## src/rtl/tc_pl_cap_pkg.sv

```systemverilog
// Shared capture-path definitions: gain-set FSM state encoding and default widths,
// used by both the capture gain controller and the relay driver.
package tc_pl_cap_pkg;

    localparam int CAP0_14_DEF = 4;   // number of relays
    localparam int CAP0_2_DEF  = 32;  // pulse/settle counter width

    typedef enum logic [2:0] {
        S_IDLE   = 3'd0,
        S_LATCH  = 3'd1,
        S_PULSE  = 3'd2,
        S_SETTLE = 3'd3,
        S_CMPT   = 3'd4
    } gset_state_e;

endpackage

```

## src/rtl/tc_pl_gset_relay_drv_if.sv

```systemverilog
// Gain-set request/complete handshake between the capture gain controller (master)
// and the relay driver (slave).
interface tc_pl_gset_relay_drv_if #(
    parameter int NR = tc_pl_cap_pkg::CAP0_14_DEF
);
    logic          gset_en;
    logic [NR-1:0] gset_relay;
    logic          gset_relay_cmpt;

    modport master (output gset_en, output gset_relay, input  gset_relay_cmpt);
    modport slave  (input  gset_en, input  gset_relay, output gset_relay_cmpt);
endinterface

```

## src/rtl/tc_pl_pulse_timer.sv

```systemverilog
// Saturating load/count timer; done is asserted while the count has reached limit.
module tc_pl_pulse_timer #(
    parameter int           W     = 32,
    parameter logic [W-1:0] START = '0
) (
    input  logic         clk,
    input  logic         rst,
    input  logic         load,
    input  logic         count_en,
    input  logic [W-1:0] limit,
    output logic         done
);
    logic [W-1:0] cnt_q;

    always_ff @(posedge clk or negedge rst) begin
        if (!rst) begin
            cnt_q <= '0;
        end else if (load) begin
            cnt_q <= START;
        end else if (count_en && (cnt_q != '1)) begin
            cnt_q <= cnt_q + 1'b1;
        end
    end

    assign done = (cnt_q >= limit);

endmodule

```

## src/rtl/tc_pl_gset_relay_drv.sv

```systemverilog
// Gain-set responder: pulses latching-relay set/reset coils toward a requested code,
// settles, then signals completion. Define TC_RELAY_SEQ_EN to pulse one relay at a time.
//
// state    | meaning
// S_IDLE   | waiting for gset_en; captures target code
// S_LATCH  | computes bits to set/reset, skips coils if nothing changes
// S_PULSE  | coils driven (sequential mode: one bit per pulse, 1-cycle gaps)
// S_SETTLE | coils off, waiting cfg_settle_len cycles
// S_CMPT   | completion reported until gset_en falls
module tc_pl_gset_relay_drv
    import tc_pl_cap_pkg::*;
#(
    parameter int CAP0_14 = CAP0_14_DEF,
    parameter int CAP0_2  = CAP0_2_DEF
) (
    input  logic                  clk,
    input  logic                  rst,
    tc_pl_gset_relay_drv_if.slave gset_if,
    input  logic [CAP0_2-1:0]     cfg_pulse_len,
    input  logic [CAP0_2-1:0]     cfg_settle_len,
    output logic [CAP0_14-1:0]    relay_set,
    output logic [CAP0_14-1:0]    relay_rst,
    output logic [CAP0_14-1:0]    relay_state,
    output logic                  relay_valid
);
    gset_state_e        state_q, state_d;
    logic [CAP0_14-1:0] req_q, req_d;
    logic [CAP0_14-1:0] up_q, up_d, dn_q, dn_d;
    logic [CAP0_14-1:0] rstate_q, rstate_d;
    logic               valid_q, valid_d;
    logic [CAP0_14-1:0] tgt_up, tgt_dn, drive_sel;
    logic [CAP0_2-1:0]  p_len;
    logic               p_load, p_en, p_done;
    logic               s_load, s_en, s_done;
    logic               en;

    assign en     = gset_if.gset_en;
    assign p_len  = (cfg_pulse_len == '0) ? CAP0_2'(1) : cfg_pulse_len;
    // Unknown relay position: drive every bit toward the target.
    assign tgt_up = valid_q ? (req_q & ~rstate_q) : req_q;
    assign tgt_dn = valid_q ? (~req_q & rstate_q) : ~req_q;

`ifdef TC_RELAY_SEQ_EN
    logic [CAP0_14-1:0] pend_q, pend_d, cur_bit;
    logic               gap_q, gap_d;

    assign cur_bit   = pend_q & (~pend_q + 1'b1);
    assign drive_sel = gap_q ? '0 : cur_bit;

    always_ff @(posedge clk or negedge rst) begin
        if (!rst) begin
            pend_q <= '0;
            gap_q  <= 1'b0;
        end else begin
            pend_q <= pend_d;
            gap_q  <= gap_d;
        end
    end
`else
    assign drive_sel = '1;
`endif

    tc_pl_pulse_timer #(.W(CAP0_2), .START(CAP0_2'(1))) u_pulse_tmr (
        .clk(clk), .rst(rst), .load(p_load), .count_en(p_en),
        .limit(p_len), .done(p_done)
    );

    tc_pl_pulse_timer #(.W(CAP0_2), .START('0)) u_settle_tmr (
        .clk(clk), .rst(rst), .load(s_load), .count_en(s_en),
        .limit(cfg_settle_len), .done(s_done)
    );

    always_ff @(posedge clk or negedge rst) begin
        if (!rst) begin
            state_q  <= S_IDLE;
            req_q    <= '0;
            up_q     <= '0;
            dn_q     <= '0;
            rstate_q <= '0;
            valid_q  <= 1'b0;
        end else begin
            state_q  <= state_d;
            req_q    <= req_d;
            up_q     <= up_d;
            dn_q     <= dn_d;
            rstate_q <= rstate_d;
            valid_q  <= valid_d;
        end
    end

    always_comb begin
        state_d  = state_q;
        req_d    = req_q;
        up_d     = up_q;
        dn_d     = dn_q;
        rstate_d = rstate_q;
        valid_d  = valid_q;
        p_load   = 1'b0;
        p_en     = 1'b0;
        s_load   = 1'b0;
        s_en     = 1'b0;
`ifdef TC_RELAY_SEQ_EN
        pend_d   = pend_q;
        gap_d    = gap_q;
`endif
        case (state_q)
            S_IDLE: begin
                if (en) begin
                    req_d   = gset_if.gset_relay;
                    state_d = S_LATCH;
                end
            end
            S_LATCH: begin
                if (!en) begin
                    state_d = S_IDLE;
                end else begin
                    up_d = tgt_up;
                    dn_d = tgt_dn;
                    if ((tgt_up | tgt_dn) == '0) begin
                        state_d = S_CMPT;
                    end else begin
                        p_load  = 1'b1;
                        state_d = S_PULSE;
`ifdef TC_RELAY_SEQ_EN
                        pend_d  = tgt_up | tgt_dn;
                        gap_d   = 1'b0;
`endif
                    end
                end
            end
            S_PULSE: begin
                if (!en) begin
                    // Aborted mid-drive: relay positions are no longer trustworthy.
                    state_d = S_IDLE;
                    valid_d = 1'b0;
                end else begin
`ifdef TC_RELAY_SEQ_EN
                    if (gap_q) begin
                        gap_d  = 1'b0;
                        p_load = 1'b1;
                    end else begin
                        p_en = 1'b1;
                        if (p_done) begin
                            pend_d = pend_q & ~cur_bit;
                            if ((pend_q & ~cur_bit) == '0) begin
                                s_load  = 1'b1;
                                state_d = S_SETTLE;
                            end else begin
                                gap_d = 1'b1;
                            end
                        end
                    end
`else
                    p_en = 1'b1;
                    if (p_done) begin
                        s_load  = 1'b1;
                        state_d = S_SETTLE;
                    end
`endif
                end
            end
            S_SETTLE: begin
                if (!en) begin
                    state_d = S_IDLE;
                    valid_d = 1'b0;
                end else begin
                    s_en = 1'b1;
                    if (s_done) begin
                        rstate_d = req_q;
                        valid_d  = 1'b1;
                        state_d  = S_CMPT;
                    end
                end
            end
            S_CMPT: begin
                if (!en) begin
                    state_d = S_IDLE;
                end
            end
            default: state_d = S_IDLE;
        endcase
    end

    assign relay_set   = (state_q == S_PULSE) ? (up_q & drive_sel) : '0;
    assign relay_rst   = (state_q == S_PULSE) ? (dn_q & drive_sel) : '0;
    assign relay_state = rstate_q;
    assign relay_valid = valid_q;
    assign gset_if.gset_relay_cmpt = (state_q == S_CMPT);

endmodule

```

## src/flat_wrapper.sv

```systemverilog
// flat-port wrapper written by rule: the top's interface ports become plain ports
module tc_pl_gset_relay_drv_flat import tc_pl_cap_pkg::*;
#(
    parameter int CAP0_14 = CAP0_14_DEF,
    parameter int CAP0_2  = CAP0_2_DEF
)
  (clk, rst, cfg_pulse_len, cfg_settle_len, relay_set, relay_rst, relay_state, relay_valid, gset_if_gset_en, gset_if_gset_relay, gset_if_gset_relay_cmpt);
  tc_pl_gset_relay_drv_if #(.NR((CAP0_14_DEF))) gset_if_i ();
  input  logic clk;
  input  logic rst;
  input  logic [CAP0_2-1:0] cfg_pulse_len;
  input  logic [CAP0_2-1:0] cfg_settle_len;
  output logic [CAP0_14-1:0] relay_set;
  output logic [CAP0_14-1:0] relay_rst;
  output logic [CAP0_14-1:0] relay_state;
  output logic relay_valid;
  input wire logic [$bits(gset_if_i.gset_en)-1:0] gset_if_gset_en;
  input wire logic [$bits(gset_if_i.gset_relay)-1:0] gset_if_gset_relay;
  output wire logic [$bits(gset_if_i.gset_relay_cmpt)-1:0] gset_if_gset_relay_cmpt;
  assign gset_if_i.gset_en = gset_if_gset_en;
  assign gset_if_i.gset_relay = gset_if_gset_relay;
  assign gset_if_gset_relay_cmpt = gset_if_i.gset_relay_cmpt;
  tc_pl_gset_relay_drv #(.CAP0_14(CAP0_14), .CAP0_2(CAP0_2)) u_core (.clk(clk), .rst(rst), .gset_if(gset_if_i), .cfg_pulse_len(cfg_pulse_len), .cfg_settle_len(cfg_settle_len), .relay_set(relay_set), .relay_rst(relay_rst), .relay_state(relay_state), .relay_valid(relay_valid));
endmodule
```

## config.mk

```make
export PLATFORM = asap7
export DESIGN_NAME = tc_pl_gset_relay_drv_flat
export DESIGN_NICKNAME = d
export VERILOG_FILES = /design/src/rtl/tc_pl_cap_pkg.sv /design/src/rtl/tc_pl_gset_relay_drv_if.sv /design/src/rtl/tc_pl_pulse_timer.sv /design/src/rtl/tc_pl_gset_relay_drv.sv /design/src/flat_wrapper.sv
export SDC_FILE = /design/constraint.sdc
export NUM_CORES = 1
export LEC_CHECK = 0
export BUFFER_PORTS_ARGS = -buffer_cell BUFx4_ASAP7_75t_R
export CAP_MARGIN = 5
export CORE_ASPECT_RATIO = 1.5
export CORE_MARGIN = 2.5
export CORE_UTILIZATION = 43
export CORNER = BC
export DETAILED_ROUTE_END_ITERATION = 6
export GPL_ROUTABILITY_DRIVEN = 1
export PLACE_DENSITY = 0.75
export SLEW_MARGIN = 40
export SYNTH_ARGS = -nofsm -noshare
export SYNTH_HDL_FRONTEND = slang
export SYNTH_SLANG_ARGS = --single-unit
```

## constraint.sdc

```tcl
# times in ps, capacitances in fF
create_clock -name clk -period 335 [get_ports clk]
set_input_delay 67 -clock clk [delete_from_list [all_inputs] [get_ports clk]]
set_output_delay 67 -clock clk [all_outputs]
set_load 3 [all_outputs]
```

## asap7_excerpts/config.mk

```make
# Some lines of asap7/config.mk
# The design's config.mk overrides what is set with ?=.
export DONT_USE_CELLS          = *x1p*_ASAP7* *xp*_ASAP7*
export DONT_USE_CELLS          += SDF* ICG*
export PLACE_DENSITY ?= 0.60
export MIN_ROUTING_LAYER       ?= M2
export MIN_CLK_ROUTING_LAYER   ?= M4
export MAX_ROUTING_LAYER       ?= M7
```

## asap7_excerpts/tech.lef

```lef
# Some lines of asap7/lef/asap7_tech_1x_201209.lef
LAYER M1
  TYPE ROUTING ;
  DIRECTION VERTICAL ;
  PITCH 0.036 ;
  WIDTH 0.018 ;
END M1
LAYER M2
  TYPE ROUTING ;
  DIRECTION HORIZONTAL ;
  WIDTH 0.018 ;
  PITCH 0.045 0.036 ;
END M2
LAYER M3
  TYPE ROUTING ;
  DIRECTION VERTICAL ;
  PITCH 0.036 ;
  WIDTH 0.018 ;
END M3
LAYER M4
  TYPE ROUTING ;
  DIRECTION HORIZONTAL ;
  PITCH 0.048 ;
  WIDTH 0.024 ;
END M4
LAYER M5
  TYPE ROUTING ;
  DIRECTION VERTICAL ;
  PITCH 0.048 ;
  WIDTH 0.024 ;
END M5
LAYER M6
  TYPE ROUTING ;
  DIRECTION HORIZONTAL ;
  PITCH 0.064 ;
  WIDTH 0.032 ;
END M6
LAYER M7
  TYPE ROUTING ;
  DIRECTION VERTICAL ;
  PITCH 0.064 ;
  WIDTH 0.032 ;
  TYPE ROUTING ;
  DIRECTION VERTICAL ;
END M7
# Some lines of asap7/lef/asap7sc7p5t_28_R_1x_220121a.lef
SITE asap7sc7p5t
  CLASS CORE ;
  SIZE 0.054 BY 0.270 ;
END asap7sc7p5t
```

## asap7_excerpts/setRC.tcl

```tcl
# Some lines of asap7/setRC.tcl
# kohm/um and fF/um, for estimates until the routed wires are extracted.
set_layer_rc -layer M2 -resistance 4.62311E-02 -capacitance 1.84542E-01
set_layer_rc -layer M3 -resistance 3.63251E-02 -capacitance 1.53955E-01
set_layer_rc -layer M4 -resistance 2.03083E-02 -capacitance 1.89434E-01
set_layer_rc -layer M5 -resistance 1.93005E-02 -capacitance 1.71593E-01
set_layer_rc -layer M6 -resistance 1.18619E-02 -capacitance 1.76146E-01
set_layer_rc -layer M7 -resistance 1.25311E-02 -capacitance 1.47030E-01
set_wire_rc -signal -resistance 3.23151E-02 -capacitance 1.73323E-01
set_wire_rc -clock -resistance 5.13971E-02 -capacitance 1.44549E-01
```

## asap7_excerpts/cells.lib

```liberty
/* An excerpt, not the whole library; the values are those that the flow read. It holds, for a
   selection of cell families, the type with the most instances after synthesis of run 1. It also
   covers part of the worst setup path after synthesis of run 1. Delay tables are given for some
   arcs of that path, cut to the rows and columns near its slews and loads. All files have the units
   and conditions of the first. Other cells, attributes and tables are omitted. */
/* asap7/lib/NLDM/asap7sc7p5t_INVBUF_RVT_FF_nldm_220122.lib.gz */
library (asap7sc7p5t_INVBUF_RVT_FF_nldm_211120) {
  delay_model : table_lookup;
  capacitive_load_unit (1,ff);
  leakage_power_unit : "1pW";
  time_unit : "1ps";
  voltage_unit : "1V";
  input_threshold_pct_fall : 50;
  input_threshold_pct_rise : 50;
  nom_temperature : 0;
  nom_voltage : 0.77;
  output_threshold_pct_fall : 50;
  output_threshold_pct_rise : 50;
  slew_lower_threshold_pct_fall : 10;
  slew_lower_threshold_pct_rise : 10;
  slew_upper_threshold_pct_fall : 90;
  slew_upper_threshold_pct_rise : 90;
  operating_conditions (PVT_0P77V_0C) {
    process : 1;
    temperature : 0;
    voltage : 0.77;
  }
  cell (INVx1_ASAP7_75t_R) {
    area : 0.04374;
    leakage_power () {
      value : 32.6162;
    }
    pin (Y) {
      direction : output;
      function : "!A";
    }
    pin (A) {
      direction : input;
      capacitance : 0.683716;
      rise_capacitance : 0.683678;
      fall_capacitance : 0.683716;
    }
  }
}
/* asap7/lib/NLDM/asap7sc7p5t_SIMPLE_RVT_FF_nldm_211120.lib.gz */
library (asap7sc7p5t_SIMPLE_RVT_FF_nldm_250407) {
  lu_table_template (delay_template_7x7) {
    variable_1 : input_net_transition;
    variable_2 : total_output_net_capacitance;
  }
  cell (AND2x2_ASAP7_75t_R) {
    area : 0.08748;
    cell_leakage_power : 91.3895;
    leakage_power () {
      value : 91.3895;
    }
    pin (Y) {
      direction : output;
      function : "(A * B)";
    }
    pin (A) {
      direction : input;
      capacitance : 0.565527;
      rise_capacitance : 0.565527;
      fall_capacitance : 0.554236;
    }
    pin (B) {
      direction : input;
      capacitance : 0.577011;
      rise_capacitance : 0.576139;
      fall_capacitance : 0.577011;
    }
  }
  cell (AND2x4_ASAP7_75t_R) {
    area : 0.1458;
    pin (Y) {
      direction : output;
      function : "(A * B)";
      timing () {
        related_pin : "B";
        timing_sense : positive_unate;
        timing_type : combinational;
        cell_rise (delay_template_7x7) {
          index_1 ("5, 10");
          index_2 ("2.88, 5.76");
          values ( \
            "14.0492, 16.5452", \
            "15.5063, 17.9984" \
          );
        }
      }
    }
    pin (A) {
      direction : input;
      capacitance : 1.12829;
      rise_capacitance : 1.12829;
      fall_capacitance : 1.10568;
    }
    pin (B) {
      direction : input;
      capacitance : 1.0873;
      rise_capacitance : 1.08537;
      fall_capacitance : 1.0873;
    }
  }
  cell (NOR2x2_ASAP7_75t_R) {
    area : 0.1458;
    pin (Y) {
      direction : output;
      function : "(!A * !B)";
      timing () {
        related_pin : "B";
        timing_sense : negative_unate;
        timing_type : combinational;
        cell_rise (delay_template_7x7) {
          index_1 ("10, 20");
          index_2 ("1.44, 2.88, 5.76");
          values ( \
            "7.48035, 9.57951, 13.4041", \
            "9.25752, 12.0381, 16.54" \
          );
        }
      }
    }
    pin (A) {
      direction : input;
      capacitance : 2.10831;
      rise_capacitance : 2.03878;
      fall_capacitance : 2.10831;
    }
    pin (B) {
      direction : input;
      capacitance : 2.22658;
      rise_capacitance : 2.22658;
      fall_capacitance : 2.22236;
    }
  }
  cell (OR2x2_ASAP7_75t_R) {
    area : 0.08748;
    pin (Y) {
      direction : output;
      function : "(A) + (B)";
      timing () {
        related_pin : "B";
        timing_sense : positive_unate;
        timing_type : combinational;
        cell_fall (delay_template_7x7) {
          index_1 ("10, 20, 40");
          index_2 ("1.44, 2.88, 5.76");
          values ( \
            "17.7157, 20.1673, 24.2669", \
            "20.7449, 23.1828, 27.2918", \
            "25.3558, 27.8826, 32.067" \
          );
        }
      }
    }
    pin (A) {
      direction : input;
      capacitance : 0.574119;
      rise_capacitance : 0.561511;
      fall_capacitance : 0.574119;
    }
    pin (B) {
      direction : input;
      capacitance : 0.572042;
      rise_capacitance : 0.572042;
      fall_capacitance : 0.571471;
    }
  }
  cell (OR3x1_ASAP7_75t_R) {
    area : 0.08748;
    cell_leakage_power : 72.8067;
    leakage_power () {
      value : 72.8067;
    }
    pin (Y) {
      direction : output;
      function : "(A) + (B) + (C)";
    }
    pin (A) {
      direction : input;
      capacitance : 0.653695;
      rise_capacitance : 0.653695;
      fall_capacitance : 0.652467;
    }
    pin (B) {
      direction : input;
      capacitance : 0.613187;
      rise_capacitance : 0.60146;
      fall_capacitance : 0.613187;
    }
    pin (C) {
      direction : input;
      capacitance : 0.646268;
      rise_capacitance : 0.633163;
      fall_capacitance : 0.646268;
    }
  }
  cell (OR4x1_ASAP7_75t_R) {
    area : 0.10206;
    pin (Y) {
      direction : output;
      function : "(A) + (B) + (C) + (D)";
      timing () {
        related_pin : "D";
        timing_sense : positive_unate;
        timing_type : combinational;
        cell_fall (delay_template_7x7) {
          index_1 ("10, 20, 40");
          index_2 ("2.88, 5.76");
          values ( \
            "33.85, 41.7729", \
            "35.3639, 43.2724", \
            "37.8695, 45.8455" \
          );
        }
      }
    }
    pin (A) {
      direction : input;
      capacitance : 0.65693;
      rise_capacitance : 0.65693;
      fall_capacitance : 0.65538;
    }
    pin (B) {
      direction : input;
      capacitance : 0.613645;
      rise_capacitance : 0.602144;
      fall_capacitance : 0.613645;
    }
    pin (C) {
      direction : input;
      capacitance : 0.612334;
      rise_capacitance : 0.599666;
      fall_capacitance : 0.612334;
    }
    pin (D) {
      direction : input;
      capacitance : 0.630443;
      rise_capacitance : 0.61667;
      fall_capacitance : 0.630443;
    }
  }
  cell (XNOR2x2_ASAP7_75t_R) {
    area : 0.16038;
    cell_leakage_power : 154.365;
    leakage_power () {
      value : 154.365;
    }
    pin (Y) {
      direction : output;
      function : "(A * B) + (!A * !B)";
      timing () {
        related_pin : "B";
        timing_sense : non_unate;
        timing_type : combinational;
        cell_rise (delay_template_7x7) {
          index_1 ("10, 20");
          index_2 ("1.44, 2.88, 5.76");
          values ( \
            "21.748, 24.0141, 28.081", \
            "24.3823, 26.647, 30.717" \
          );
        }
      }
    }
    pin (A) {
      direction : input;
      capacitance : 1.08224;
      rise_capacitance : 1.07583;
      fall_capacitance : 1.08224;
    }
    pin (B) {
      direction : input;
      capacitance : 1.01434;
      rise_capacitance : 1.01434;
      fall_capacitance : 0.918217;
    }
  }
}
/* asap7/lib/NLDM/asap7sc7p5t_SEQ_RVT_FF_nldm_220123.lib */
library (asap7sc7p5t_SEQ_RVT_FF_nldm_220123) {
  lu_table_template (delay_template_7x7) {
    variable_1 : input_net_transition;
    variable_2 : total_output_net_capacitance;
  }
  cell (DFFASRHQNx1_ASAP7_75t_R) {
    area : 0.37908;
    leakage_power () {
      value : 190.671;
    }
    pin (QN) {
      direction : output;
      function : "IQN";
      timing () {
        related_pin : "CLK";
        timing_sense : non_unate;
        timing_type : rising_edge;
        cell_fall (delay_template_7x7) {
          index_1 ("5, 10, 20");
          index_2 ("2.88, 5.76");
          values ( \
            "46.7566, 56.3899", \
            "48.2945, 57.9249", \
            "51.0991, 60.73" \
          );
        }
      }
    }
    pin (CLK) {
      direction : input;
      capacitance : 0.503152;
      rise_capacitance : 0.503152;
      fall_capacitance : 0.502958;
    }
    pin (D) {
      direction : input;
      capacitance : 0.623429;
      rise_capacitance : 0.623429;
      fall_capacitance : 0.620511;
    }
    pin (RESETN) {
      direction : input;
      capacitance : 0.802909;
      rise_capacitance : 0.802909;
      fall_capacitance : 0.800303;
    }
    pin (SETN) {
      direction : input;
      capacitance : 1.16446;
      rise_capacitance : 1.16211;
      fall_capacitance : 1.16446;
    }
    ff (IQN,IQNN) {
      clear : "!SETN";
      clocked_on : "CLK";
      next_state : "!D";
      preset : "!RESETN";
    }
  }
}
```

Use of the excerpt's cells after synthesis of run 1
Cells by type: DFFASRHQNx1 (number 84, area of all instances 31.843 sq um); OR3x1 (number 46, area of all instances 4.024 sq um); XNOR2x2 (number 39, area of all instances 6.255 sq um); AND2x2 (number 38, area of all instances 3.324 sq um); INVx1 (number 37, area of all instances 1.618 sq um); OR4x1 (number 36, area of all instances 3.674 sq um); OR2x2 (number 36, area of all instances 3.149 sq um); AND2x4 (number 1, area of all instances 0.146 sq um); NOR2x2 (number 1, area of all instances 0.146 sq um); other types (24) (number 289, area of all instances 31.070 sq um); total (number 607, area of all instances 85.249 sq um).

Cell delays on the worst setup path before layout of run 1
No wires, ideal clock.

Kind: register to register. Launch clock arrival: 0.0 ps.

Arc by arc: DFFASRHQNx1 (timing arc CLK->QN, edge in and out rise->fall, input transition 0.0 ps, load 4.49 fF, cell delay 50.6 ps); OR4x1 (timing arc C->Y, edge in and out fall->fall, input transition 34.5 ps, load 3.62 fF, cell delay 39.6 ps); OR4x2 (timing arc D->Y, edge in and out fall->fall, input transition 24.6 ps, load 5.13 fF, cell delay 41.9 ps); OR3x2 (timing arc A->Y, edge in and out fall->fall, input transition 21.9 ps, load 3.49 fF, cell delay 31.2 ps); OR2x2 (timing arc B->Y, edge in and out fall->fall, input transition 15.5 ps, load 2.77 fF, cell delay 21.6 ps); OR4x1 (timing arc D->Y, edge in and out fall->fall, input transition 11.4 ps, load 2.90 fF, cell delay 34.1 ps); OR3x2 (timing arc C->Y, edge in and out fall->fall, input transition 21.1 ps, load 3.90 fF, cell delay 31.8 ps); NOR2x2 (timing arc B->Y, edge in and out fall->rise, input transition 16.9 ps, load 1.65 fF, cell delay 9.1 ps); XNOR2x2 (timing arc B->Y, edge in and out rise->rise, input transition 11.5 ps, load 1.09 fF, cell delay 21.6 ps); AND2x4 (timing arc B->Y, edge in and out rise->rise, input transition 8.3 ps, load 0.62 fF, cell delay 13.1 ps).

Arrival: 294.5 ps. Data required time: 320.4 ps. Path slack: 25.9 ps.

==> results of run 1 <==
==> worst max-delay path, stage by stage (launching register included) <==
cell and delay (ps):
DFFASRHQNx1 54, OR4x1 35, OR5x1 43, OR3x1 29, OR4x1 38, OR4x1 39
OR3x1 27, NAND2x1 9, AND3x1 18
==> registers in the layout, summed over array words and instances, names as in the netlist <==
register and cells:
u_core.relay_state 4, u_core.dn_q 4, u_core.u_pulse_tmr.cnt_q 32, u_core.relay_valid 1
u_core.state_q 3, u_core.u_settle_tmr.cnt_q 32, u_core.up_q 4, u_core.req_q 4
==> power groups by stage <==
stage	Clock, µW	Sequential [µW]	Combinational [µW]
after CTS	262	693	844
after floorplan	0	671	713
after global routing	274	705	877
final	260	692	842
after global placement	0	700	837
after detailed placement	0	703	842
==> cells by family (layout without fill, tap and decap cells) <==
logic type,Yosys count,count (layout)
AOI/OAI and AO/OA,120,120
xor gates and xnor gates,62,62
adders and majority gates,17,17
buffers and inverters,57,156
DFF,84,84
other,1,84
and+or+nand+nor,266,266
==> cell usage after synthesis, drive strengths merged (20+ instances only) <==
cell and n:
XOR2 23, DFFASRHQN 84, INV 37, XNOR2 39, NAND2 31, OR3 49, BUF 20, AND3 31
OR4 37, OR2 36, OA211 21, AO21 28, NOR2 29, AND2 39, OAI21 23
==> per-layer routing <==
layer  share of wire  vias to the layer above
M1                 -                     2412
M2              0.34                     3385
M3              0.54                      249
M4             0.080                       49
M5             0.041                        0
M6                 0                        0
M7                 0                        -
==> stage by stage <==
step                      hold WS [ps]  utilization  cells  area [µm²]  total power, µW
after floorplan                   44.6            -    690        88.9             1380
after detailed placement          47.9        0.520    898         101             1550
after global placement            46.9        0.520    898         101             1540
after CTS                         34.3        0.530    914         103             1800
final                             25.9        0.531    915         103             1790
after global routing              26.5        0.531    915         103             1860
==> area by class of cell <==
class | instances | share of cell area
Clock buffer | 14 | 0.0165
Clock inverter | 2 | 0.00169
Inverter | 37 | 0.0156
Multi-Input combinational cell | 465 | 0.486
Sequential cell | 84 | 0.308
Tap cell | 126 | 0.0355
Tie cell | 84 | 0.0355
Timing Repair Buffer | 103 | 0.102
==> worst max path at each step <==
stage	startpoint	endpoint	cells past startpoint
floorplan	u_core.u_pulse_tmr.cnt_q[2]	u_core.u_pulse_tmr.cnt_q[26]	9
finish	u_core.u_settle_tmr.cnt_q[2]	u_core.u_settle_tmr.cnt_q[28]	8
global placement	cfg_pulse_len[16]	u_core.u_settle_tmr.cnt_q[30]	11
global route	u_core.u_settle_tmr.cnt_q[2]	u_core.u_settle_tmr.cnt_q[28]	8
CTS	u_core.u_settle_tmr.cnt_q[2]	u_core.u_settle_tmr.cnt_q[28]	8
detailed placement	cfg_pulse_len[16]	u_core.u_settle_tmr.cnt_q[22]	11
==> results.sh, run 1 <==
export IMPL_m3_length_um=952
export IMPL_power_switching_share=0.360
export IMPL_r2r_end="u_core.u_settle_tmr.cnt_q[28]"
export IMPL_first_pass_iters=2
export IMPL_hpwlAfterDp_um=1430
export IMPL_ys_seq_area_frac=0.374
export IMPL_synth_largest_area_cell="DFFASRHQNx1"
export IMPL_initial_core_util=0.438
export IMPL_clock_skew_ps=4.75
export IMPL_pwr_share_clk=0.145
export IMPL_numCtsBuffers=9
export IMPL_fillers=1060
export IMPL_viasPerCell=6.66
export IMPL_synth_async_reset_ratio=1.00
export IMPL_synth_seq_cells=84
export IMPL_grt_util_m3=0.127
export IMPL_io_pins=85
export IMPL_synth_simple_area_share=0.286
export IMPL_fin_tns_setup_ps=0
export IMPL_dieArea_um2=367
export IMPL_cts_buffer_depth=2
export IMPL_setup_slack_ps=26.5
export IMPL_route_detailed_drc=0
export IMPL_yosysUniqueCellTypes=33
export IMPL_required_ps=369
export IMPL_pwr_share_seq=0.386
export IMPL_rrSetupSlack_ps=27
export IMPL_fp_dieH_um=22.2
export IMPL_m2_usage=0.114
export IMPL_slew_violations=0
export IMPL_cp_max_fo=5
export IMPL_grt_max_degree=85
export IMPL_cp_start_kind="flip-flop"
export IMPL_ys_flop_type="DFFASRHQNx1"
export IMPL_cts_sinks=84
export IMPL_portBuffers=84
export IMPL_vdd_drop_max_v=0.00531
export IMPL_clock_root_buffer="BUFx4"
export IMPL_final_common_cell="BUFx4"
export IMPL_final_layout_size_suffix_gt1_frac=0.420
export IMPL_core_area_um2=195
export IMPL_avgSynthCellArea_um2=0.140
export IMPL_synth_top_area_share=0.374
export IMPL_cts_resized=0
export IMPL_fin_nets=855
export IMPL_grt_pass1_wl_um=2770
export IMPL_use_m4=0.0184
export IMPL_maxSlewHeadroom=0.726
export IMPL_cts_tree="done"
export IMPL_grt_most_used_layer="M3"
export IMPL_power_leakage_uw=0.0596
export IMPL_final_seq_area_um2=31.8
export IMPL_multi_input_area_um2=50.3
export IMPL_die_x_um=16.5
export IMPL_yosys_top_cells_area="DFFASRHQNx1 (37%), XNOR2x2 (7.3%), OR3x1 (4.7%)"
export IMPL_rsz0062_at_grt="false"
export IMPL_synth_compound_area_frac=0.160
export IMPL_worstPathArrival_ps=342
export IMPL_ant_nets=0
export IMPL_clock_latency_ps=50
export IMPL_worstMarginPinSlew_ps=87.6
export IMPL_setup_viol=0
export IMPL_hold_class="input port to asynchronous set/reset pin"
export IMPL_syn2layout_area_growth_pct=21.4
export IMPL_diodes=0
export IMPL_place_gp_congestion=0.550
export IMPL_synth_comb_area_leader="simple AND/OR/NAND/NOR gates"
export IMPL_cp_end_kind="flip-flop"
export IMPL_p_switching_uw=646
export IMPL_p_int_uw=1150
export IMPL_post_place_ws_ps=26.1
export IMPL_power_density_mw_per_mm2=17300
export IMPL_yosys_warnings=1
export IMPL_clock_fmax_mhz=3240
export IMPL_routed_via_count=6095
export IMPL_wl_per_cell_um=1.94
export IMPL_htree_levels=3
export IMPL_m4_length_um=142
export IMPL_reg2reg_from="u_core.u_settle_tmr.cnt_q[2]"
export IMPL_rows=63
export IMPL_cap_violations=0
export IMPL_ctsHoldBuffers=0
export IMPL_synth_adder_area_share=0.0262
export IMPL_hold_violations=0
export IMPL_cts_setup_buffers=0
export IMPL_grt_pass1_vias=5717
export IMPL_grt_usage=0.0577
export IMPL_overflow=0
export IMPL_drt_iter0_drc=129
export IMPL_status="complete, no violations"
export IMPL_criticalPathCategory="flip-flop to flip-flop"
export IMPL_final_cell_mix="BUFx4 (93), DFFASRHQNx1 (84), TIEHIx1 (84)"
export IMPL_period_share=0.921
export IMPL_m2_length_um=606
export IMPL_path_clk_slew_ps=22
export IMPL_netlist_area_um2=85.2
export IMPL_combPwrFrac=0.469
export IMPL_reg2reg_depth=8
export IMPL_synth_xor_area_frac=0.117
export IMPL_routed_wl_um=1770
export IMPL_min_period_ps=308
export IMPL_syn_inst=607
(Power assumes the default switching activity.)
==> run 2, diff against run 1 <==
--- a/config.mk
+++ b/config.mk
@@ -5,15 +5,15 @@
 export SDC_FILE = /design/constraint.sdc
 export NUM_CORES = 1
 export LEC_CHECK = 0
-export BUFFER_PORTS_ARGS = -buffer_cell BUFx4_ASAP7_75t_R
 export CAP_MARGIN = 5
 export CORE_ASPECT_RATIO = 1.5
 export CORE_MARGIN = 2.5
 export CORE_UTILIZATION = 43
 export CORNER = BC
 export DETAILED_ROUTE_END_ITERATION = 6
+export DONT_BUFFER_PORTS = 1
 export GPL_ROUTABILITY_DRIVEN = 1
-export PLACE_DENSITY = 0.75
+export PLACE_DENSITY = 0.71
 export SLEW_MARGIN = 40
 export SYNTH_ARGS = -nofsm -noshare
 export SYNTH_HDL_FRONTEND = slang
==> run 2 against run 1 <==
Net effect:
- sequential power is 1% higher
- clock skew up 0.23 ps
- die area did not move
- worst hold slack got worse by 17 ps
- critical path type unchanged
- largest cell class unchanged
- largest power group unchanged
==> results.sh, run 2 (same netlist as run 1, synthesis figures left out) <==
export IMPL_hold_class="input port to asynchronous set/reset pin"
export IMPL_path_clk_slew_ps=22
export IMPL_clock_fmax_mhz=3210
export IMPL_portBuffers=0
export IMPL_numCtsBuffers=9
export IMPL_final_layout_size_suffix_gt1_frac=0.346
export IMPL_power_leakage_uw=0.0519
export IMPL_fillers=1008
export IMPL_crit_path_cell_trace="OR4x1, OR5x1, OR4x1, OAI21x1, OR4x1, OR2x2, OR3x1, OAI21x1, AOI21x1"
export IMPL_m2_usage=0.106
export IMPL_status="complete, no violations"
export IMPL_grt_util_m3=0.134
export IMPL_multi_input_area_um2=50.3
export IMPL_reg2reg_depth=9
export IMPL_maxSlewHeadroom=0.674
export IMPL_hold_slack_ps=8.60
export IMPL_cp_end_kind="flip-flop"
export IMPL_power_density_mw_per_mm2=17900
export IMPL_grt_usage=0.0606
export IMPL_final_cell_mix="DFFASRHQNx1 (84), TIEHIx1 (84), OR3x1 (46)"
export IMPL_use_m4=0.0293
export IMPL_core_area_um2=195
export IMPL_cts_buffer_depth=2
export IMPL_p_int_uw=1040
export IMPL_ant_nets=0
export IMPL_die_x_um=16.5
export IMPL_wl_per_cell_um=2.27
export IMPL_syn2layout_area_growth_pct=10.8
export IMPL_p_switching_uw=649
export IMPL_place_gp_congestion=0.560
export IMPL_cts_tree="done"
export IMPL_dieArea_um2=367
export IMPL_worstPathArrival_ps=348
export IMPL_hold_violations=0
export IMPL_pwr_share_seq=0.415
export IMPL_routed_via_count=6032
export IMPL_critPathSlowestCell="DFFASRHQNx1"
export IMPL_slew_violations=0
export IMPL_cts_resized=0
export IMPL_min_period_ps=312
export IMPL_cp_start_kind="flip-flop"
export IMPL_overflow=0
export IMPL_cts_setup_buffers=0
export IMPL_rrSetupSlack_ps=23
export IMPL_first_pass_iters=4
export IMPL_reg2reg_from="u_core.u_settle_tmr.cnt_q[0]"
export IMPL_io_pins=85
export IMPL_criticalPathCategory="flip-flop to flip-flop"
export IMPL_worstMarginPinSlew_ps=104
export IMPL_setup_viol=0
export IMPL_grt_pass1_wl_um=2860
export IMPL_combPwrFrac=0.445
export IMPL_grt_max_degree=72
export IMPL_cts_sinks=84
export IMPL_viasPerCell=7.30
export IMPL_power_switching_share=0.383
export IMPL_fin_tns_setup_ps=0
export IMPL_htree_levels=3
export IMPL_grt_pass1_vias=5755
export IMPL_reg_largest_list="u_core.u_pulse_tmr.cnt_q (32), u_core.u_settle_tmr.cnt_q (32)"
export IMPL_clock_skew_ps=4.97
export IMPL_vdd_drop_max_v=0.00520
export IMPL_rows=63
export IMPL_fp_dieH_um=22.2
export IMPL_drt_iter0_drc=212
export IMPL_clock_latency_ps=51
export IMPL_initial_core_util=0.438
export IMPL_routed_wl_um=1880
export IMPL_rsz0062_at_grt="false"
export IMPL_period_share=0.931
export IMPL_required_ps=371
export IMPL_r2r_end="u_core.u_settle_tmr.cnt_q[22]"
export IMPL_grt_most_used_layer="M3"
export IMPL_clock_root_buffer="BUFx4"
export IMPL_fin_nets=766
export IMPL_cpMostUsedCell="OR4x1"
export IMPL_diodes=0
export IMPL_hpwlAfterDp_um=1510
export IMPL_pwr_share_clk=0.141
export IMPL_route_detailed_drc=0
export IMPL_finalPower_uw=1690
export IMPL_slowest_delay_ps=57
export IMPL_ctsHoldBuffers=1
export IMPL_cp_max_fo=9
export IMPL_final_seq_area_um2=31.8
export IMPL_cap_violations=0
-- run 2: cell count changes in the layout (fill, tap and decap cells not counted), moves of 2 or more --
cell    before  now
INVx4        2    0
BUFx3       17   10
INVx5        0    4
BUFx12       2    0
BUFx4       93    9
-- run 2: worst max-delay path, delay by kind of cell, from the launching register on --
kind | cells | cell delay, ps
and+or+nand+nor | 6 | 188
AOI/OAI and AO/OA | 3 | 51
DFF | 1 | 57
-- run 2: final cells by class --
type / count / area share
inverter: 37 / 0.0171
tie: 84 / 0.0389
clock inverter: 6 / 0.0114
multi-input combinational: 465 / 0.532
clock buffer: 10 / 0.0105
tap: 126 / 0.0389
sequential: 84 / 0.337
timing repair buffer: 14 / 0.0139
-- run 2: worst max path at each step --
stage	slack [ps]	cells past startpoint	endpoint	startpoint
after global routing	17	9	u_core.u_settle_tmr.cnt_q[22]	u_core.u_settle_tmr.cnt_q[0]
after floorplan	26	9	u_core.u_pulse_tmr.cnt_q[26]	u_core.u_pulse_tmr.cnt_q[2]
after CTS	25	9	u_core.u_settle_tmr.cnt_q[22]	u_core.u_settle_tmr.cnt_q[0]
after detailed placement	28	9	u_core.u_pulse_tmr.cnt_q[26]	u_core.u_pulse_tmr.cnt_q[10]
final	23	9	u_core.u_settle_tmr.cnt_q[22]	u_core.u_settle_tmr.cnt_q[0]
after global placement	32	9	u_core.u_pulse_tmr.cnt_q[26]	u_core.u_pulse_tmr.cnt_q[1]
-- run 2: power groups by stage --
stage          Sequential [µW]  Combinational (µW)  Clock (µW)
2_1_floorplan              671                 713           0
3_3_place_gp               706                 739           0
3_5_place_dp               713                 751           0
4_1_cts                    702                 755         242
5_1_grt                    716                 782         253
6_report                   702                 754         238
-- run 2: stage by stage --
step	instance area, µm²	cells	utilization	setup slack [ps]
2_1_floorplan	88.9	690	-	25.9
3_3_place_gp	92.2	808	0.474	32.0
3_5_place_dp	92.2	808	0.474	27.7
4_1_cts	94.4	825	0.485	25.2
5_1_grt	94.5	826	0.485	17.3
6_report	94.5	826	0.485	23.1
-- run 2: layer usage --
metal  routed length (µm)  part of all wire  up-vias
M1                      -                 -     2234
M2                    581              0.31     3340
M3                    997              0.53      392
M4                    210              0.11       64
M5                     87             0.046        2
M6                      0                 0        0
M7                      0                 0        -
==> run 3, diff against run 2 <==
--- a/config.mk
+++ b/config.mk
@@ -5,15 +5,16 @@
 export SDC_FILE = /design/constraint.sdc
 export NUM_CORES = 1
 export LEC_CHECK = 0
+export BUFFER_PORTS_ARGS = -buffer_cell BUFx4_ASAP7_75t_R
 export CAP_MARGIN = 5
 export CORE_ASPECT_RATIO = 1.5
 export CORE_MARGIN = 2.5
 export CORE_UTILIZATION = 43
 export CORNER = BC
 export DETAILED_ROUTE_END_ITERATION = 6
-export DONT_BUFFER_PORTS = 1
 export GPL_ROUTABILITY_DRIVEN = 1
-export PLACE_DENSITY = 0.71
+export PLACE_DENSITY = 0.75
+export REMOVE_ABC_BUFFERS = 1
 export SLEW_MARGIN = 40
 export SYNTH_ARGS = -nofsm -noshare
 export SYNTH_HDL_FRONTEND = slang
==> run 3 against run 2 <==
Net effect:
- cell area grew 10%
- combinational power grew 12%
- worst setup slack gained 4.4 ps
- via count grew 2.0%
- clock power is essentially flat
- flip-flop and latch count is the same
- critical path type unchanged
- worst hold slack gained 19 ps
- first-iteration DRC count shrank 50%
==> results.sh, run 3 (same netlist as run 1, synthesis figures left out) <==
export IMPL_cp_end_kind="flip-flop"
export IMPL_criticalPathCategory="flip-flop to flip-flop"
export IMPL_cp_max_fo=5
export IMPL_reg2reg_from="u_core.u_settle_tmr.cnt_q[2]"
export IMPL_numCtsBuffers=9
export IMPL_rsz0062_at_grt="false"
export IMPL_fillers=1037
export IMPL_grt_usage=0.0584
export IMPL_path_clk_slew_ps=23
export IMPL_multi_input_area_um2=50.3
export IMPL_hold_violations=0
export IMPL_routed_via_count=6151
export IMPL_cts_tree="done"
export IMPL_reg2reg_depth=8
export IMPL_first_pass_iters=3
export IMPL_power_leakage_uw=0.0598
export IMPL_initial_core_util=0.438
export IMPL_place_gp_congestion=0.566
export IMPL_grt_pass1_vias=5898
export IMPL_required_ps=371
export IMPL_vdd_drop_max_v=0.00440
export IMPL_ant_nets=0
export IMPL_hpwlAfterDp_um=1420
export IMPL_cp_start_kind="flip-flop"
export IMPL_fin_nets=858
export IMPL_final_seq_area_um2=31.8
export IMPL_grt_max_degree=85
export IMPL_setup_slack_ps=27.5
export IMPL_final_cells=918
export IMPL_slew_violations=0
export IMPL_diodes=0
export IMPL_io_pins=85
export IMPL_finalPower_uw=1770
export IMPL_portBuffers=84
export IMPL_clock_latency_ps=50
export IMPL_cts_sinks=84
export IMPL_worstMarginPinSlew_ps=80.5
export IMPL_grt_pass1_wl_um=2790
export IMPL_hold_class="input port to asynchronous set/reset pin"
export IMPL_ctsHoldBuffers=0
export IMPL_die_x_um=16.5
export IMPL_cap_violations=0
export IMPL_status="complete, no violations"
export IMPL_viasPerCell=6.70
export IMPL_final_layout_size_suffix_gt1_frac=0.422
export IMPL_setup_viol=0
export IMPL_finalInstanceArea_um2=104
export IMPL_final_cell_mix="BUFx4 (93), DFFASRHQNx1 (84), TIEHIx1 (84)"
export IMPL_min_period_ps=308
export IMPL_fin_tns_setup_ps=0
export IMPL_route_detailed_drc=0
export IMPL_r2r_end="u_core.u_settle_tmr.cnt_q[28]"
export IMPL_clock_root_buffer="BUFx4"
export IMPL_placed_area_um2=102
export IMPL_numPlacedInstances=901
export IMPL_power_density_mw_per_mm2=17000
export IMPL_maxSlewHeadroom=0.748
export IMPL_routed_wl_um=1780
export IMPL_core_area_um2=195
export IMPL_wl_per_cell_um=1.93
export IMPL_htree_levels=3
export IMPL_rows=63
export IMPL_final_common_cell="BUFx4"
export IMPL_clock_skew_ps=4.35
export IMPL_clock_fmax_mhz=3250
export IMPL_rrSetupSlack_ps=27
export IMPL_syn2layout_area_growth_pct=21.9
export IMPL_cts_setup_buffers=0
export IMPL_dieArea_um2=367
export IMPL_reg_largest_list="u_core.u_pulse_tmr.cnt_q (32), u_core.u_settle_tmr.cnt_q (32)"
export IMPL_cts_buffer_depth=2
export IMPL_worstPathArrival_ps=344
export IMPL_post_place_ws_ps=26.6
export IMPL_drt_iter0_drc=106
export IMPL_fp_dieH_um=22.2
export IMPL_cts_resized=0
export IMPL_period_share=0.918
export IMPL_overflow=0
## run 3: cell types whose count changed in the layout (fill, tap and decap cells not counted)
| cell | before | now |
|---|---|---|
| BUFx4 | 9 | 93 |
| BUFx3 | 10 | 20 |
| BUFx2 | 3 | 0 |
| INVx4 | 0 | 3 |
| INVx5 | 4 | 1 |
| BUFx16f | 0 | 1 |
| BUFx6f | 2 | 1 |
| INVx3 | 0 | 1 |
## run 3: layout make-up
class | instances | area share
Clock buffer | 9 | 0.00884
Clock inverter | 7 | 0.0107
Tie cell | 84 | 0.0354
Multi-Input combinational cell | 465 | 0.484
Timing Repair Buffer | 106 | 0.104
Sequential cell | 84 | 0.306
Tap cell | 126 | 0.0354
Inverter | 37 | 0.0156
## run 3: per-stage QoR
step	hold WS, ps	utilization
after detailed placement	47.1	0.521
after CTS	31.4	0.532
after floorplan	44.7	-
after global routing	26.3	0.534
final	27.9	0.534
after global placement	46.9	0.521
## run 3: where the power goes
group / leakage, µW / internal, µW / switching (µW)
clock network: 0.00122 / 80.9 / 154
logic: 0.0494 / 517 / 324
registers: 0.00920 / 502 / 188
total: 0.0598 / 1100 / 666
## run 3: worst max-delay path by stage
stage	startpoint	endpoint
after floorplan	gset_if_gset_en	u_core.u_pulse_tmr.cnt_q[26]
after global routing	u_core.u_settle_tmr.cnt_q[2]	u_core.u_settle_tmr.cnt_q[28]
final	u_core.u_settle_tmr.cnt_q[2]	u_core.u_settle_tmr.cnt_q[28]
after CTS	u_core.u_settle_tmr.cnt_q[2]	u_core.u_settle_tmr.cnt_q[28]
after detailed placement	cfg_pulse_len[3]	u_core.u_settle_tmr.cnt_q[22]
after global placement	cfg_pulse_len[3]	u_core.u_settle_tmr.cnt_q[22]
## run 3: layer usage
metal | vias to the layer above | GRT usage | part of all wire | wire length, µm
M1 | 2418 | - | - | -
M2 | 3436 | 0.111 | 0.34 | 596
M3 | 240 | 0.126 | 0.53 | 947
M4 | 57 | 0.0193 | 0.075 | 134
M5 | 0 | 0.0262 | 0.055 | 98
M6 | 0 | 0 | 0 | 0
M7 | - | 0 | 0 | 0
## run 3: worst max-delay path, cell delays in order, from the launching register on
cell and delay [ps]:
DFFASRHQNx1 55, OR4x1 34, OR5x1 43, OR3x1 28
OR4x1 37, OR4x1 38, OR3x1 27, NAND2x1 9
AND3x1 18
